File: src/rtl/alu_pkg.sv
// Purpose  : shared ALU definitions: compare codes, default datapath width,
//            op codes and the branch-resolution helper.
// Latency  : n/a (package, no logic of its own)
// Backpress: n/a
package alu_pkg;

   // Compare code produced by the ALU alongside every result. Exactly one bit
   // is set for a well-formed compare; other patterns pass through untouched.
   localparam logic [2:0] COMP_GT = 3'b100;  // greater (signed)
   localparam logic [2:0] COMP_EQ = 3'b010;  // equal
   localparam logic [2:0] COMP_LT = 3'b001;  // less

   localparam int DATA_W_DEF = 16;

   typedef enum logic [3:0] {
      ALU_ADD = 4'd0,
      ALU_SUB = 4'd1,
      ALU_AND = 4'd2,
      ALU_OR  = 4'd3,
      ALU_XOR = 4'd4,
      ALU_SHL = 4'd5,
      ALU_SHR = 4'd6,
      ALU_CMP = 4'd7,
      ALU_MUL = 4'd8,
      ALU_DIV = 4'd9
   } alu_op_t;

   // A branch is taken when any condition bit lines up with a set flag bit,
   // so cond = GT|EQ expresses "greater or equal" and so on.
   function automatic logic resolve_taken(input logic       is_branch,
                                          input logic [2:0] cond,
                                          input logic [2:0] flags);
      return is_branch && (|(cond & flags));
   endfunction

endpackage

File: src/rtl/skid_buffer_2.sv
// Purpose  : generic 2-entry valid/ready buffer (main register + skid register).
// Latency  : 1 cycle from accept to out_vld; full throughput when out_rdy held high.
// Backpress: in_rdy = !skid_full, registered; no combinational path from out_rdy.
//
// Ports:
//   clk, rst_n          clock, async active-low reset
//   in_vld/in_rdy/in_dat  upstream handshake and payload
//   out_vld/out_rdy/out_dat  downstream handshake and payload (driven by main reg)
module skid_buffer_2 #(
   parameter int W = 8
) (
   input  logic         clk,
   input  logic         rst_n,
   input  logic         in_vld,
   output logic         in_rdy,
   input  logic [W-1:0] in_dat,
   output logic         out_vld,
   input  logic         out_rdy,
   output logic [W-1:0] out_dat
);

   logic         main_vld_q, main_vld_d;
   logic [W-1:0] main_dat_q, main_dat_d;
   logic         skid_vld_q, skid_vld_d;
   logic [W-1:0] skid_dat_q, skid_dat_d;

   logic accept;
   logic retire;

   assign in_rdy  = !skid_vld_q;
   assign out_vld = main_vld_q;
   assign out_dat = main_dat_q;

   assign accept = in_vld && !skid_vld_q;
   assign retire = main_vld_q && out_rdy;

   // The skid register can only be occupied while main is occupied, so the
   // three branches below cover every legal occupancy.
   always_comb begin
      main_vld_d = main_vld_q;
      main_dat_d = main_dat_q;
      skid_vld_d = skid_vld_q;
      skid_dat_d = skid_dat_q;

      if (skid_vld_q) begin
         // Full: nothing can be accepted; a retire shifts skid into main.
         if (retire) begin
            main_dat_d = skid_dat_q;
            skid_vld_d = 1'b0;
         end
      end else if (main_vld_q) begin
         if (retire && accept) begin
            main_dat_d = in_dat;
         end else if (retire) begin
            main_vld_d = 1'b0;
         end else if (accept) begin
            skid_vld_d = 1'b1;
            skid_dat_d = in_dat;
         end
      end else if (accept) begin
         main_vld_d = 1'b1;
         main_dat_d = in_dat;
      end
   end

   always_ff @(posedge clk or negedge rst_n) begin
      if (!rst_n) begin
         main_vld_q <= 1'b0;
         main_dat_q <= '0;
         skid_vld_q <= 1'b0;
         skid_dat_q <= '0;
      end else begin
         main_vld_q <= main_vld_d;
         main_dat_q <= main_dat_d;
         skid_vld_q <= skid_vld_d;
         skid_dat_q <= skid_dat_d;
      end
   end

endmodule

File: src/rtl/alu_result_stage.sv
// Purpose  : ALU result stage: compare-flags register, branch resolution at
//            accept, retired-result counter, 2-entry skid buffer to writeback.
// Latency  : 1 cycle accept -> out_valid; 1 result per cycle sustained.
// Backpress: in_ready = !skid_full (registered); holds everything when full and stalled.
//
// Ports:
//   clk, rst_n                          clock, async active-low reset
//   in_valid/in_ready                   upstream handshake
//   in_result, in_comp                  ALU result and compare code
//   in_rd, in_wen                       destination index and write enable
//   in_setflags, in_is_branch, in_cond  flag update, branch and condition mask
//   out_valid/out_ready                 writeback handshake
//   out_result, out_rd, out_wen, out_taken  head entry
//   flags                               architectural compare flags
//   retired                             wrapping count of output handshakes
module alu_result_stage
   import alu_pkg::*;
#(
   parameter int DATA_W = DATA_W_DEF,
   parameter int RD_W   = 3,
   parameter int CNT_W  = 8
) (
   input  logic              clk,
   input  logic              rst_n,
   input  logic              in_valid,
   output logic              in_ready,
   input  logic [DATA_W-1:0] in_result,
   input  logic [2:0]        in_comp,
   input  logic [RD_W-1:0]   in_rd,
   input  logic              in_wen,
   input  logic              in_setflags,
   input  logic              in_is_branch,
   input  logic [2:0]        in_cond,
   output logic              out_valid,
   input  logic              out_ready,
   output logic [DATA_W-1:0] out_result,
   output logic [RD_W-1:0]   out_rd,
   output logic              out_wen,
   output logic              out_taken,
   output logic [2:0]        flags,
   output logic [CNT_W-1:0]  retired
);

   localparam int PAY_W = DATA_W + RD_W + 2;

   logic [2:0]       flags_q, flags_d;
   logic [CNT_W-1:0] retired_q, retired_d;

   logic             accept;
   logic             retire;
   logic             in_taken;
   logic [PAY_W-1:0] in_pay;
   logic [PAY_W-1:0] out_pay;

   assign accept = in_valid && in_ready;
   assign retire = out_valid && out_ready;

   // Resolved against the flags as they stand before this edge, so an entry
   // that both branches and sets flags sees the older compare result.
   assign in_taken = resolve_taken(in_is_branch, in_cond, flags_q);
   assign in_pay   = {in_result, in_rd, in_wen, in_taken};

   skid_buffer_2 #(
      .W (PAY_W)
   ) u_skid (
      .clk     (clk),
      .rst_n   (rst_n),
      .in_vld  (in_valid),
      .in_rdy  (in_ready),
      .in_dat  (in_pay),
      .out_vld (out_valid),
      .out_rdy (out_ready),
      .out_dat (out_pay)
   );

   assign {out_result, out_rd, out_wen, out_taken} = out_pay;

   // Flags move at accept, not at retire: a later entry can be accepted into
   // the skid register while the head is stalled and must see this update.
   always_comb begin
      flags_d   = flags_q;
      retired_d = retired_q;
      if (accept && in_setflags) begin
         flags_d = in_comp;
      end
      if (retire) begin
         retired_d = retired_q + CNT_W'(1);
      end
   end

   always_ff @(posedge clk or negedge rst_n) begin
      if (!rst_n) begin
         flags_q   <= 3'b000;
         retired_q <= '0;
      end else begin
         flags_q   <= flags_d;
         retired_q <= retired_d;
      end
   end

   assign flags   = flags_q;
   assign retired = retired_q;

endmodule

File: config.mk
export PLATFORM = ihp-sg13g2
export DESIGN_NAME = alu_result_stage
export DESIGN_NICKNAME = d
export VERILOG_FILES = /design/src/rtl/alu_pkg.sv /design/src/rtl/skid_buffer_2.sv /design/src/rtl/alu_result_stage.sv
export SDC_FILE = /design/constraint.sdc
export NUM_CORES = 1
export LEC_CHECK = 0
export ABC_AREA = 1
export BUFFER_PORTS_ARGS = -buffer_cell sg13g2_buf_4
export CORE_AREA = 20 20 93 150
export DETAILED_ROUTE_END_ITERATION = 7
export DIE_AREA = 0 0 113 170
export HOLD_SLACK_MARGIN = 0.15
export PLACE_DENSITY = 0.72
export RECOVER_POWER = 50
export SLEW_MARGIN = 20
export SYNTH_ARGS = -nofsm -noshare
export SYNTH_HDL_FRONTEND = slang
export SYNTH_SLANG_ARGS = --single-unit
File: constraint.sdc
create_clock -name clk -period 1.7 [get_ports clk]
set_clock_uncertainty 0.1 [all_clocks]
set_input_delay 0.17 -clock clk [delete_from_list [all_inputs] [get_ports clk]]
set_output_delay 0.17 -clock clk [all_outputs]
set_load 0.005 [all_outputs]
### Yosys cells after proc, flatten, opt, wreduce, memory -nomap -nowiden

Index checks and enable logic that the tools add are counted.

| operators by class | value |
|---|---|
| add/sub/neg operators | 1 |
| eq/ne operators | 2 |
| mux-type cells | 13 |
| bitwise operators | 4 |
| reduce and logical (&&, ||, !) cells | 10 |

Operators by type and width:

| operator | count |
|---|---|
| $mux W21 | 5 |
| $add A8 B1 Y8 const B | 1 |
| $mux W1 | 8 |
| $logic_and A1 B1 Y1 | 5 |
| $reduce_and A5 Y1 | 1 |
| $and A3 B3 Y3 | 1 |
| $ne A3 B3 Y1 const B | 1 |
| $not A1 Y1 | 3 |
| $reduce_and A3 Y1 | 1 |
| $reduce_bool A3 Y1 | 1 |
| $reduce_or A3 Y1 | 1 |
| $ne A2 B2 Y1 const B | 1 |
| $logic_not A1 Y1 | 1 |

| storage, ports and cells | value |
|---|---|
| bits in registers | 55 |
| bits of input ports | 32 |
| output and inout bits | 34 |
| word-level logic and storage cells | 36 |

### Logic depth before layout (Yosys ltp)

Gate-level depths: netlist of the first run.

| logic depth | value |
|---|---|
| depth after elaboration | 7 |
| mapped depth | 7 |
| gate-level depth less buffers | 5 |

### Cells and area by module

From an unflattened synthesis of the first run, not the netlist that was laid out.

| unflattened totals | value |
|---|---|
| cells, all modules | 300 |
| area total of the unflattened synthesis | 4657.6 um2 |

Modules (own cells, without submodules):

| module | times used | cells each | area an instance (um2) | sequential area each (um2) |
|---|---|---|---|---|
| skid_buffer_2 | 1 | 260 | 3819.3 | 2155.5 |
| alu_result_stage | 1 | 40 | 838.3 | 538.9 |

### Worst setup path after synthesis of the first run

Ideal clock, no wire load.

| timing | value |
|---|---|
| kind | reg-to-reg |
| start point | register u_skid.main_vld_q (netlist: u_skid.out_vld) |
| end point | register retired_q[5] (netlist: retired[5]) |
| setup time | 0.118 ns |
| arrival | 0.684 ns |
| required time | 1.482 ns |
| slack | 0.798 ns |
| stages on the path, launching flop included | 5 |
| path buffers | 0 |
| cell sequence | dfrbpq_1 > nand2_1 > nor3_2 > nand3_1 > nor2b_1 |

| on the way | value |
|---|---|
| longest elaborated chain between the ends | 1 |

Ends and longest elaborated chain:

| item | line | RTL |
|---|---|---|
| start: declaration | skid_buffer_2.sv:22 | `logic main_vld_q, main_vld_d;` |
| start signal: assignment | skid_buffer_2.sv:73 | `main_vld_q <= main_vld_d;` |
| $logic_and A1 B1 Y1 | alu_result_stage.sv:56 | `assign retire = out_valid && out_ready;` |
| end signal: assignment | alu_result_stage.sv:97 | `retired_q <= retired_d;` |
| end: declaration | alu_result_stage.sv:47 | `logic [CNT_W-1:0] retired_q, retired_d;` |

Every way passes these cells.
A chain may end at the register's enable or synchronous reset.

### Final worst setup path of the first run

| timing | value |
|---|---|
| start point | input port in_valid |
| end point | register flags_q[2] (netlist: flags[2]) |

| on the way | value |
|---|---|
| longest elaborated chain between the ends | 2 |

Ends and longest elaborated chain:

| item | line | RTL |
|---|---|---|
| start: declaration | alu_result_stage.sv:25 | `input logic in_valid,` |
| $logic_and A1 B1 Y1 | alu_result_stage.sv:55 | `assign accept = in_valid && in_ready;` |
| $logic_and A1 B1 Y1 | alu_result_stage.sv:83 | `if (accept && in_setflags) begin` |
| end signal: assignment | alu_result_stage.sv:96 | `flags_q <= flags_d;` |
| end: declaration | alu_result_stage.sv:46 | `logic [2:0] flags_q, flags_d;` |

Every way passes these cells.

==> run_summary.xml, run 1 <==
<?xml version="1.0" encoding="UTF-8"?>
<metrics>
  <group name="global_route">
    <metric name="grt_antenna_before_repair" unit="">0</metric>
    <metric name="grt_first_pass_wirelength" unit="mm">13.4</metric>
    <metric name="grt_pass1_vias" unit="">1996</metric>
    <metric name="track_usage" unit="%">6.55</metric>
    <metric name="grt.overflow.total" unit="">0</metric>
    <metric name="grt_start_max_net_pins" unit="">9</metric>
  </group>
  <group name="outcome">
    <metric name="outcome" unit="">complete, no violations</metric>
  </group>
  <group name="setup_path">
    <metric name="crit_buf_inv" unit="">3</metric>
    <metric name="reg2reg_to" unit="">u_skid.out_dat[13]</metric>
    <metric name="setup.worst_path.class" unit="">input port to flop</metric>
    <metric name="required" unit="ns">1.72</metric>
    <metric name="cp-start-kind" unit="">input port</metric>
    <metric name="r2r.worst_path.cells" unit="">7</metric>
    <metric name="crit_path_cell_trace" unit="">dlygate4sd3_1, buf_4, nor2b_1, nand2_1, mux2_1, dlygate4sd3_1</metric>
    <metric name="setup.reg_to_reg.worst_slack" unit="ns">0.37</metric>
    <metric name="slowest_delay" unit="ns">0.38</metric>
    <metric name="delay_heaviest_family_cp" unit="">buffers and inverters</metric>
    <metric name="regToRegStartpoint" unit="">u_skid.skid_vld_q</metric>
    <metric name="cp.arrival" unit="ns">1.43</metric>
    <metric name="critPathSlowestCell" unit="">dlygate4sd3_1</metric>
    <metric name="critical_path_peak_fanout" unit="">3</metric>
    <metric name="critPathMostFrequentCell" unit="">dlygate4sd3_1</metric>
    <metric name="crit_path_end_kind" unit="">flop</metric>
  </group>
  <group name="die">
    <metric name="vertical_die_dimension" unit="microns">170</metric>
    <metric name="core_area" unit="sq um">9040</metric>
    <metric name="rows" unit="">33</metric>
    <metric name="initial_utilization" unit="%">49.6</metric>
    <metric name="die_area" unit="sq um">19200</metric>
    <metric name="num_tap_cells" unit="">0</metric>
    <metric name="chipWidth" unit="microns">113</metric>
    <metric name="ioPinCount" unit="">66</metric>
  </group>
  <group name="power">
    <metric name="worst_ir_drop_vdd" unit="V">0.00524</metric>
    <metric name="cell_leakage_power" unit="nW">230</metric>
    <metric name="power_density" unit="nW/um^2">669</metric>
  </group>
  <group name="sta">
    <metric name="setup_total_negative_slack" unit="ns">0</metric>
    <metric name="period_minus_slack" unit="ns">1.41</metric>
    <metric name="report.final.slew_viol_count" unit="">0</metric>
    <metric name="final.period_utilization" unit="%">82.7</metric>
    <metric name="slew_worst_pin" unit="ns">0.316</metric>
    <metric name="setup-violations-final" unit="">0</metric>
    <metric name="rsz_0062_raised_after_global_routing" unit="">false</metric>
    <metric name="fanout_violations" unit="">0</metric>
    <metric name="fmax" unit="MHz">712</metric>
    <metric name="timing.hold.ws" unit="ns">0.198</metric>
    <metric name="maxSlewHeadroom" unit="%">87.4</metric>
    <metric name="hold_violations" unit="">0</metric>
  </group>
  <group name="min_path">
    <metric name="holdCritStartpoint" unit="">u_skid.skid_dat_q[5]</metric>
    <metric name="hold_class" unit="">flop to flop</metric>
    <metric name="hold_path_depth" unit="">2</metric>
    <metric name="worst_hold_path.endpoint" unit="">u_skid.skid_dat_q[5]</metric>
  </group>
  <group name="cts">
    <metric name="worst_setup_hold_path_clk_slew" unit="ns">0.05</metric>
    <metric name="root_buffer" unit="">buf_4</metric>
    <metric name="cts_made_buffers" unit="">9</metric>
    <metric name="clock_tree_from_tritoncts" unit="">built</metric>
    <metric name="cts_resized" unit="">0</metric>
    <metric name="post_cts.repair.setup_buffers" unit="">0</metric>
    <metric name="cts_htree_levels" unit="">3</metric>
    <metric name="post_cts_hold_buffer_count" unit="">30</metric>
    <metric name="clkLatencyLatePin" unit="ns">0.24</metric>
    <metric name="cts_num_sinks" unit="">55</metric>
    <metric name="max-clock-path-buffers" unit="">2</metric>
  </group>
  <group name="yosys">
    <metric name="syn_area_per_cell" unit="sq um">18.7</metric>
    <metric name="netlist_instances" unit="">240</metric>
    <metric name="synth_top_area_share" unit="%">60.0</metric>
    <metric name="synth_area" unit="sq um">4490</metric>
    <metric name="yosys-mux-area-fraction" unit="%">9.30</metric>
    <metric name="yosysUniqueCellTypes" unit="">22</metric>
    <metric name="syn_nets" unit="">272</metric>
    <metric name="synth-xor-area-share" unit="%">1.29</metric>
    <metric name="synth_warn" unit="">1</metric>
    <metric name="sequential_area_share_after_synthesis" unit="%">60.0</metric>
    <metric name="synth-seq-cells" unit="">55</metric>
    <metric name="yosys.area.top_type" unit="">dfrbpq_1</metric>
    <metric name="synth_compound_gate_area_share" unit="%">10.0</metric>
    <metric name="synth_comb_area_leader" unit="">simple AND/OR/NAND/NOR gates</metric>
    <metric name="synth_simple_gate_area_share" unit="%">12.2</metric>
    <metric name="synth_area_leaders" unit="">dfrbpq_1, mux2_1, o21ai_1</metric>
  </group>
  <group name="placed_design">
    <metric name="gp_routability_congestion" unit="">0.499</metric>
    <metric name="numPortBuffers" unit="">65</metric>
    <metric name="post-dp-hpwl" unit="mm">6.58</metric>
  </group>
  <group name="drt">
    <metric name="mean_number_of_vias_per_cell" unit="">5.48</metric>
    <metric name="first_iter_violations" unit="">116</metric>
    <metric name="route.detailed.drc" unit="">0</metric>
    <metric name="metal3_wirelength" unit="mm">3.22</metric>
    <metric name="route.antenna.remaining_nets" unit="">0</metric>
    <metric name="wirelength_metal2" unit="mm">5.37</metric>
    <metric name="detail_route.wirelength" unit="mm">8.68</metric>
    <metric name="metal4_length" unit="microns">98</metric>
    <metric name="routedWlPerCell" unit="microns">24.2</metric>
    <metric name="detailroute.via_count" unit="">1963</metric>
    <metric name="detailedRoute.firstPassIterationCount" unit="">4</metric>
  </group>
  <group name="layout">
    <metric name="layout-drive-gt1-share" unit="%">11.7</metric>
    <metric name="fill_cells" unit="">438</metric>
    <metric name="insertedDiodeCount" unit="">0</metric>
    <metric name="finalNetCount" unit="">391</metric>
    <metric name="area_growth_syn_to_layout" unit="%">34.7</metric>
  </group>
  <group name="run">
    <metric name="max_cap_violations" unit="">0</metric>
  </group>
</metrics>
-- synthesized netlist by cell type (all sizes together) --
master,n
nand3,4
xor2,1
nand2b,4
xnor2,3
inv,28
mux2,23
o21ai,41
dfrbpq,55
nand4,2
nor3,3
nor2,2
buf,12
nand2,50
nor2b,4
a21oi,8
-- flip-flops by register name, summed over array words and instances (netlist names) --
register / cells
u_skid.out_dat: 21
u_skid.out_vld: 1
flags: 3
u_skid.skid_dat_q: 21
retired: 8
u_skid.skid_vld_q: 1
-- kinds of logic (layout without fill, tap and decap cells) --
kind of cell	Yosys count	after routing
buffers and inverters	40	158
xor gates and xnor gates	4	4
and+or+nand+nor	69	69
DFF	55	55
AOI/OAI and AO/OA	49	49
muxes	23	23
-- per-stage QoR --
stage	cells	util (%)	instance area, sq um	power [W]	worst slack, ns
3_5_place_dp	318	60.2	5450	0.00367	0.399
5_1_grt	358	66.9	6050	0.00427	0.247
6_report	358	66.9	6050	0.00405	0.295
3_3_place_gp	318	60.2	5450	0.00364	0.482
2_1_floorplan	240	-	4490	0.00308	0.798
4_1_cts	358	67.2	6070	0.00418	0.294
-- per-layer routing --
metal	track usage (%)	vias up	share of wire, %
Metal2	19.3	873	62
Metal1	-	1064	-
Metal5	0	-	0
Metal3	8.23	26	37
Metal4	0	0	1.1
-- worst max-delay path by stage --
stage	cells past startpoint	end	slack, ns	startpoint
after floorplan	4	retired[5]	0.80	u_skid.out_vld
after global placement	7	u_skid.out_dat[13]	0.48	u_skid.skid_vld_q
after detailed placement	7	u_skid.out_dat[13]	0.40	u_skid.skid_vld_q
after CTS	6	flags[1]	0.29	in_valid
after global routing	7	u_skid.out_dat[13]	0.25	u_skid.skid_vld_q
final	6	flags[2]	0.29	in_valid
-- cells in the final DEF (no fill, tap or decap) --
cell,Yosys,final
a21oi_1,7,7
xor2_1,1,1
nor2_1,1,2
nand3_1,4,4
nand2_2,1,1
nand4_1,2,2
buf_4,4,40
a21oi_2,1,1
dlygate4sd2_1,0,32
nor3_1,2,3
dfrbpq_1,55,55
xnor2_1,3,3
nand2b_1,4,4
nor2b_1,4,4
inv_1,28,29
mux2_1,23,23
nand2_1,49,49
o21ai_1,41,41
dlygate4sd3_1,0,30
buf_1,4,27
-- worst min-delay path: stages, from the launching register on --
cell,delay (ns)
dfrbpq_1,0.19
nand2_1,0.04
o21ai_1,0.04
-- report_power, final --
part	total [W]	switching, W	internal (W)
registers	0.00261	0.000183	0.00242
logic	0.000992	0.000386	0.000606
clock network	0.000451	0.000254	0.000197
-- area by class of cell --
type / instances / area (sq um) / area share (%)
clock buffers: 9 / 131 / 2.16
clock inverters: 1 / 5.44 / 0.0900
inverters: 28 / 152 / 2.52
multi-input cells: 145 / 1460 / 24.2
flip-flops and latches: 55 / 2690 / 44.6
repair buffers: 120 / 1600 / 26.5
No activity file was read; power rests on OpenSTA's default activity.
==> inputs of run 2 (changes only) <==
- CORE_AREA: 20 20 93 150 -> 20 20 95 152
- DIE_AREA: 0 0 113 170 -> 0 0 115 172
- PLACE_DENSITY: 0.72 -> 0.73
- clock period: 1.7 -> 1.2 ns (I/O delays scaled with it)
==> run_summary.xml, run 2 (same netlist as run 1, synthesis figures left out) <==
<?xml version="1.0" encoding="UTF-8"?>
<metrics>
  <group name="die">
    <metric name="num_tap_cells" unit="">0</metric>
    <metric name="die_area" unit="sq um">19800</metric>
    <metric name="vertical_die_dimension" unit="microns">172</metric>
    <metric name="initial_utilization" unit="%">46.9</metric>
    <metric name="core_area" unit="sq um">9560</metric>
    <metric name="chipWidth" unit="microns">115</metric>
    <metric name="rows" unit="">34</metric>
    <metric name="ioPinCount" unit="">66</metric>
  </group>
  <group name="global_route">
    <metric name="grt_pass1_vias" unit="">2094</metric>
    <metric name="grt_start_max_net_pins" unit="">9</metric>
    <metric name="grt.overflow.total" unit="">0</metric>
    <metric name="grt_first_pass_wirelength" unit="mm">13.8</metric>
    <metric name="track_usage" unit="%">6.59</metric>
    <metric name="grt_antenna_before_repair" unit="">0</metric>
  </group>
  <group name="cts">
    <metric name="worst_setup_hold_path_clk_slew" unit="ns">0.05</metric>
    <metric name="max-clock-path-buffers" unit="">2</metric>
    <metric name="clkLatencyLatePin" unit="ns">0.23</metric>
    <metric name="cts_num_sinks" unit="">55</metric>
    <metric name="root_buffer" unit="">buf_4</metric>
    <metric name="cts_made_buffers" unit="">9</metric>
    <metric name="clock_tree_from_tritoncts" unit="">built</metric>
    <metric name="cts_htree_levels" unit="">3</metric>
  </group>
  <group name="drt">
    <metric name="detail_route.wirelength" unit="mm">8.92</metric>
    <metric name="detailroute.via_count" unit="">1978</metric>
    <metric name="routedWlPerCell" unit="microns">24.7</metric>
    <metric name="route.antenna.remaining_nets" unit="">0</metric>
    <metric name="mean_number_of_vias_per_cell" unit="">5.48</metric>
    <metric name="routed.top_layer" unit="">Metal4</metric>
    <metric name="first_iter_violations" unit="">45</metric>
    <metric name="wirelength_metal2" unit="mm">5.43</metric>
    <metric name="metal4_length" unit="microns">306</metric>
    <metric name="route.detailed.drc" unit="">0</metric>
    <metric name="metal3_wirelength" unit="mm">3.18</metric>
    <metric name="detailedRoute.firstPassIterationCount" unit="">4</metric>
  </group>
  <group name="layout">
    <metric name="area_growth_syn_to_layout" unit="%">36.3</metric>
    <metric name="layout.cells.most_common_list" unit="">dfrbpq_1, nand2_1, buf_4, o21ai_1, dlygate4sd2_1</metric>
    <metric name="stdcell_count" unit="">361</metric>
    <metric name="insertedDiodeCount" unit="">0</metric>
    <metric name="finalNetCount" unit="">394</metric>
    <metric name="utilization" unit="%">64.0</metric>
    <metric name="mostFrequentLayoutCell" unit="">dfrbpq_1</metric>
    <metric name="layout-drive-gt1-share" unit="%">15.5</metric>
  </group>
  <group name="power">
    <metric name="worst_ir_drop_vdd" unit="V">0.00670</metric>
    <metric name="power_density" unit="nW/um^2">941</metric>
    <metric name="cell_leakage_power" unit="nW">257</metric>
  </group>
  <group name="placed_design">
    <metric name="numPortBuffers" unit="">65</metric>
    <metric name="gp_routability_congestion" unit="">0.495</metric>
    <metric name="post-dp-hpwl" unit="mm">6.87</metric>
    <metric name="place.detailed.instances" unit="">321</metric>
  </group>
  <group name="sta">
    <metric name="setup_total_negative_slack" unit="ns">0</metric>
    <metric name="fanout_violations" unit="">0</metric>
    <metric name="final.period_utilization" unit="%">93.2</metric>
    <metric name="slew_worst_pin" unit="ns">0.211</metric>
    <metric name="rsz_0062_raised_after_global_routing" unit="">false</metric>
    <metric name="fmax" unit="MHz">895</metric>
    <metric name="setup-violations-final" unit="">0</metric>
    <metric name="period_minus_slack" unit="ns">1.12</metric>
    <metric name="report.final.slew_viol_count" unit="">0</metric>
    <metric name="maxSlewHeadroom" unit="%">91.6</metric>
    <metric name="hold_violations" unit="">0</metric>
  </group>
  <group name="setup_path">
    <metric name="cp.arrival" unit="ns">1.08</metric>
    <metric name="reg2reg_to" unit="">u_skid.out_dat[13]</metric>
    <metric name="required" unit="ns">1.16</metric>
    <metric name="crit_path_end_kind" unit="">async pin</metric>
    <metric name="regToRegStartpoint" unit="">u_skid.skid_vld_q</metric>
    <metric name="r2r.worst_path.cells" unit="">5</metric>
    <metric name="cp-start-kind" unit="">input port</metric>
    <metric name="setup.worst_path.class" unit="">input port to async pin</metric>
    <metric name="critical_path_peak_fanout" unit="">7</metric>
    <metric name="setup.reg_to_reg.worst_slack" unit="ns">0.15</metric>
  </group>
  <group name="min_path">
    <metric name="hold_path_depth" unit="">5</metric>
    <metric name="hold_class" unit="">input port to flop</metric>
    <metric name="holdCritStartpoint" unit="">in_cond[2]</metric>
    <metric name="worst_hold_path.endpoint" unit="">u_skid.skid_dat_q[0]</metric>
  </group>
  <group name="outcome">
    <metric name="outcome" unit="">complete, no violations</metric>
  </group>
  <group name="run">
    <metric name="max_cap_violations" unit="">0</metric>
  </group>
</metrics>
==> run 2: cell types whose count changed in the layout (fill, tap and decap cells not counted) <==
| cell | delta |
|---|---|
| buf_4 | +3 |
| dlygate4sd3_1 | -1 |
| nor2_1 | -1 |
| nand2b_1 | -1 |
| nand2b_2 | +1 |
| nor2_2 | +1 |
| nor3_1 | -1 |
| buf_2 | +7 |
| buf_1 | -6 |
| nor3_2 | +1 |
| buf_8 | +1 |
| dlygate4sd2_1 | -1 |
==> run 2: where the power goes <==
| part | switching (W) | internal [W] |
|---|---|---|
| Combinational | 0.000549 | 0.000867 |
| Sequential | 0.000271 | 0.00343 |
| Clock | 0.000364 | 0.000279 |
==> run 2: final cells by class <==
class | instances | area [sq um]
clock buffers | 9 | 131
flip-flops and latches | 55 | 2690
inverters | 28 | 152
clock inverters | 1 | 5.44
repair buffers | 123 | 1660
fillers | 480 | 3440
multi-input cells | 145 | 1480
==> run 2: how the worst max path moves through the flow <==
stage / from / to / slack, ns / cells after the start
floorplan: u_skid.out_vld / retired[5] / 0.30 / 4
CTS: out_ready / u_skid.skid_dat_q[2] / 0.02 / 6
global placement: u_skid.skid_vld_q / u_skid.out_dat[15] / 0.14 / 5
finish: rst_n / u_skid.skid_dat_q[6] / 0.08 / 4
global route: rst_n / u_skid.out_dat[6] / 0.01 / 4
detailed placement: u_skid.skid_vld_q / u_skid.out_dat[13] / 0.10 / 5
==> run 2: metal layers <==
| metal | global-route usage (%) | vias to the layer above |
|---|---|---|
| Metal5 | 0 | - |
| Metal3 | 8.21 | 28 |
| Metal1 | - | 1067 |
| Metal4 | 0.557 | 0 |
| Metal2 | 18.9 | 883 |
==> run 2: per-stage QoR <==
step,worst slack (ns),power [W],area (sq um),hold slack (ns)
2_1_floorplan,0.298,0.00436,4490,0.117
3_3_place_gp,0.139,0.00519,5520,0.175
3_5_place_dp,0.101,0.00524,5520,0.176
4_1_cts,0.0157,0.00595,6150,0.171
5_1_grt,0.0120,0.00606,6120,0.173
6_report,0.0822,0.00576,6120,0.142
==> run 2: timing repair <==
action | in CTS | in global routing
endpoints found under the hold margin | 63 | 0
hold buffers | 30 | 0
endpoints found under the setup margin | 0 | 27
resized for setup | 0 | 2
setup buffers | 0 | 1
==> run 2: worst max-delay path: stages <==
cell and delay, ns:
dlygate4sd3_1 0.34, buf_1 0.18, buf_1 0.21, buf_1 0.22
==> inputs of run 3 (changes only) <==
- ABC_AREA: 1 -> unset
- CORE_AREA: 20 20 95 152 -> 20 20 94 152
- DIE_AREA: 0 0 115 172 -> 0 0 114 172
- TNS_END_PERCENT: unset -> 1
==> run_summary.xml, run 3 <==
<?xml version="1.0" encoding="UTF-8"?>
<metrics>
  <group name="sta">
    <metric name="period_minus_slack" unit="ns">1.18</metric>
    <metric name="slew_worst_pin" unit="ns">0.258</metric>
    <metric name="setup_total_negative_slack" unit="ns">0</metric>
    <metric name="rsz_0062_raised_after_global_routing" unit="">true</metric>
    <metric name="report.final.slew_viol_count" unit="">0</metric>
    <metric name="fanout_violations" unit="">0</metric>
    <metric name="final.period_utilization" unit="%">98.5</metric>
    <metric name="maxSlewHeadroom" unit="%">89.7</metric>
    <metric name="timing.hold.ws" unit="ns">0.180</metric>
    <metric name="setup-violations-final" unit="">0</metric>
    <metric name="hold_violations" unit="">0</metric>
    <metric name="fmax" unit="MHz">846</metric>
  </group>
  <group name="yosys">
    <metric name="syn_nets" unit="">198</metric>
    <metric name="synth_commonest_cells" unit="">mux2_1, dfrbpq_1, nand2_1, xnor2_1</metric>
    <metric name="synth_area" unit="sq um">4470</metric>
    <metric name="sequential_area_share_after_synthesis" unit="%">60.3</metric>
    <metric name="netlist_instances" unit="">166</metric>
    <metric name="yosysUniqueCellTypes" unit="">23</metric>
    <metric name="synth_area_leaders" unit="">dfrbpq_1, mux2_1, xnor2_1</metric>
    <metric name="syn_area_per_cell" unit="sq um">26.9</metric>
    <metric name="synth_flop_cell" unit="">dfrbpq_1</metric>
    <metric name="synth-seq-cells" unit="">55</metric>
    <metric name="yosys.area.top_type" unit="">dfrbpq_1</metric>
    <metric name="synth_top_area_share" unit="%">60.3</metric>
    <metric name="post-synth-top-count-cell" unit="">mux2_1</metric>
    <metric name="synth_warn" unit="">1</metric>
  </group>
  <group name="run">
    <metric name="max_cap_violations" unit="">0</metric>
  </group>
  <group name="cts">
    <metric name="post_cts.repair.setup_buffers" unit="">0</metric>
    <metric name="root_buffer" unit="">buf_4</metric>
    <metric name="clkLatencyLatePin" unit="ns">0.23</metric>
    <metric name="cts_made_buffers" unit="">9</metric>
    <metric name="cts_num_sinks" unit="">55</metric>
    <metric name="worst_setup_hold_path_clk_slew" unit="ns">0.05</metric>
    <metric name="max-clock-path-buffers" unit="">2</metric>
    <metric name="clock_tree_from_tritoncts" unit="">built</metric>
    <metric name="cts_htree_levels" unit="">3</metric>
  </group>
  <group name="layout">
    <metric name="layout-drive-gt1-share" unit="%">19.1</metric>
    <metric name="layout.cells.most_common_list" unit="">mux2_1, dfrbpq_1, buf_4, dlygate4sd3_1, dlygate4sd2_1</metric>
    <metric name="finalNetCount" unit="">316</metric>
    <metric name="insertedDiodeCount" unit="">0</metric>
    <metric name="fill_cells" unit="">443</metric>
    <metric name="stdcell_count" unit="">283</metric>
    <metric name="mostFrequentLayoutCell" unit="">mux2_1</metric>
    <metric name="final_cell_area" unit="sq um">6050</metric>
    <metric name="area_growth_syn_to_layout" unit="%">35.3</metric>
    <metric name="utilization" unit="%">64.1</metric>
  </group>
  <group name="setup_path">
    <metric name="crit_buf_inv" unit="">3</metric>
    <metric name="required" unit="ns">1.20</metric>
    <metric name="setup.worst_path.class" unit="">input port to flop</metric>
    <metric name="critical_path_peak_fanout" unit="">2</metric>
    <metric name="cp.arrival" unit="ns">1.19</metric>
    <metric name="crit_path_end_kind" unit="">flop</metric>
    <metric name="slowest_delay" unit="ns">0.37</metric>
    <metric name="crit_path_cell_trace" unit="">dlygate4sd3_1, buf_4, nand2b_1, a21o_1, dlygate4sd3_1, a22oi_1</metric>
    <metric name="cp-start-kind" unit="">input port</metric>
    <metric name="delay_heaviest_family_cp" unit="">buffers and inverters</metric>
    <metric name="critPathMostFrequentCell" unit="">dlygate4sd3_1</metric>
    <metric name="critPathSlowestCell" unit="">dlygate4sd3_1</metric>
  </group>
  <group name="power">
    <metric name="worst_ir_drop_vdd" unit="V">0.00932</metric>
    <metric name="power_density" unit="nW/um^2">1140</metric>
    <metric name="cell_leakage_power" unit="nW">262</metric>
  </group>
  <group name="placed_design">
    <metric name="post-dp-hpwl" unit="mm">6.24</metric>
    <metric name="gp_routability_congestion" unit="">0.520</metric>
    <metric name="place.detailed.instances" unit="">242</metric>
    <metric name="placed_cell_area" unit="sq um">5410</metric>
    <metric name="numPortBuffers" unit="">65</metric>
  </group>
  <group name="die">
    <metric name="num_tap_cells" unit="">0</metric>
    <metric name="core_area" unit="sq um">9440</metric>
    <metric name="chipWidth" unit="microns">114</metric>
    <metric name="initial_utilization" unit="%">47.3</metric>
    <metric name="die_area" unit="sq um">19600</metric>
    <metric name="rows" unit="">34</metric>
    <metric name="ioPinCount" unit="">66</metric>
    <metric name="vertical_die_dimension" unit="microns">172</metric>
  </group>
  <group name="global_route">
    <metric name="track_usage" unit="%">6.12</metric>
    <metric name="grt_antenna_before_repair" unit="">0</metric>
    <metric name="grt.overflow.total" unit="">0</metric>
    <metric name="grt_first_pass_wirelength" unit="mm">12.6</metric>
    <metric name="grt_start_max_net_pins" unit="">9</metric>
    <metric name="grt_pass1_vias" unit="">1788</metric>
  </group>
  <group name="outcome">
    <metric name="outcome" unit="">complete, no violations</metric>
  </group>
  <group name="drt">
    <metric name="routedWlPerCell" unit="microns">28.5</metric>
    <metric name="route.detailed.drc" unit="">0</metric>
    <metric name="mean_number_of_vias_per_cell" unit="">5.61</metric>
    <metric name="detailedRoute.firstPassIterationCount" unit="">4</metric>
    <metric name="first_iter_violations" unit="">49</metric>
    <metric name="detail_route.wirelength" unit="mm">8.05</metric>
    <metric name="detailroute.via_count" unit="">1588</metric>
    <metric name="metal4_length" unit="microns">87</metric>
    <metric name="metal3_wirelength" unit="mm">3.03</metric>
    <metric name="route.antenna.remaining_nets" unit="">0</metric>
    <metric name="wirelength_metal2" unit="mm">4.94</metric>
  </group>
  <group name="min_path">
    <metric name="hold_class" unit="">flop to flop</metric>
  </group>
</metrics>
[run 3: changes by cell type in the layout (fill, tap and decap cells not counted), moves of 4 or more]
| cell | before | now |
|---|---|---|
| xnor2_1 | 3 | 7 |
| buf_2 | 7 | 2 |
| o21ai_1 | 41 | 0 |
| mux2_1 | 23 | 64 |
| nand2_1 | 49 | 6 |
| inv_1 | 29 | 4 |
| a21oi_1 | 7 | 1 |
| nor2b_1 | 4 | 0 |
| buf_1 | 21 | 15 |
[run 3: per-stage QoR]
step | worst slack, ns | total power, W
finish | 0.0175 | 0.00690
global route | -0.0105 | 0.00725
CTS | 0.00662 | 0.00706
detailed placement | 0.0436 | 0.00635
global placement | 0.0803 | 0.00630
floorplan | 0.225 | 0.00538
[run 3: kinds of logic after synthesis]
family	count (synthesis)	synth area share, %
XOR/XNOR	8	2.60
AND/OR/NAND/NOR	18	3.78
multiplexers	64	26.0
buffers and inverters	12	4.91
AO/OA/AOI/OAI	9	2.43
flip-flops	55	60.3
[run 3: report_power, final]
group | switching (W) | internal (W) | total [W]
sequential | 0.000332 | 0.00371 | 0.00404
combinational | 0.000699 | 0.00152 | 0.00222
clock | 0.000359 | 0.000279 | 0.000638
total | 0.00139 | 0.00551 | 0.00690
[run 3: per-layer routing]
metal   global-route usage, %  vias to the layer above  part of all wire, %
Metal5                      0                        -                    0
Metal1                      -                      868                    -
Metal3                   7.93                       12                   38
Metal2                   17.8                      708                   61
Metal4                      0                        0                  1.1
[run 3: area by class of cell]
class                           count  area [sq um]  area share [%]
Clock buffer                        9           131            2.16
Clock inverter                      1          5.44          0.0900
Sequential cell                    55          2690            44.6
Timing Repair Buffer              116          1640            27.1
Inverter                            3          16.3           0.270
Multi-Input combinational cell     99          1560            25.8
[run 3: repair_timing]
action	in CTS	in global routing
hold endpoints to repair	55	0
setup endpoints to repair	0	15
resized for setup	0	4
hold buffers	31	0
[run 3: final timing paths]
kind,from,endpoint,slack (ns),depth (start not counted)
worst max-delay path,in_is_branch,u_skid.out_dat[0],0.02,6
worst min-delay path,retired[7],retired[7],0.18,1
worst max register to register,u_skid.skid_vld_q,u_skid.out_dat[0],0.07,4
worst min register to register,retired[7],retired[7],0.18,1
max in group asynchronous,rst_n,u_skid.out_dat[14],0.08,4
min in group asynchronous,rst_n,u_skid.out_dat[5],0.43,2
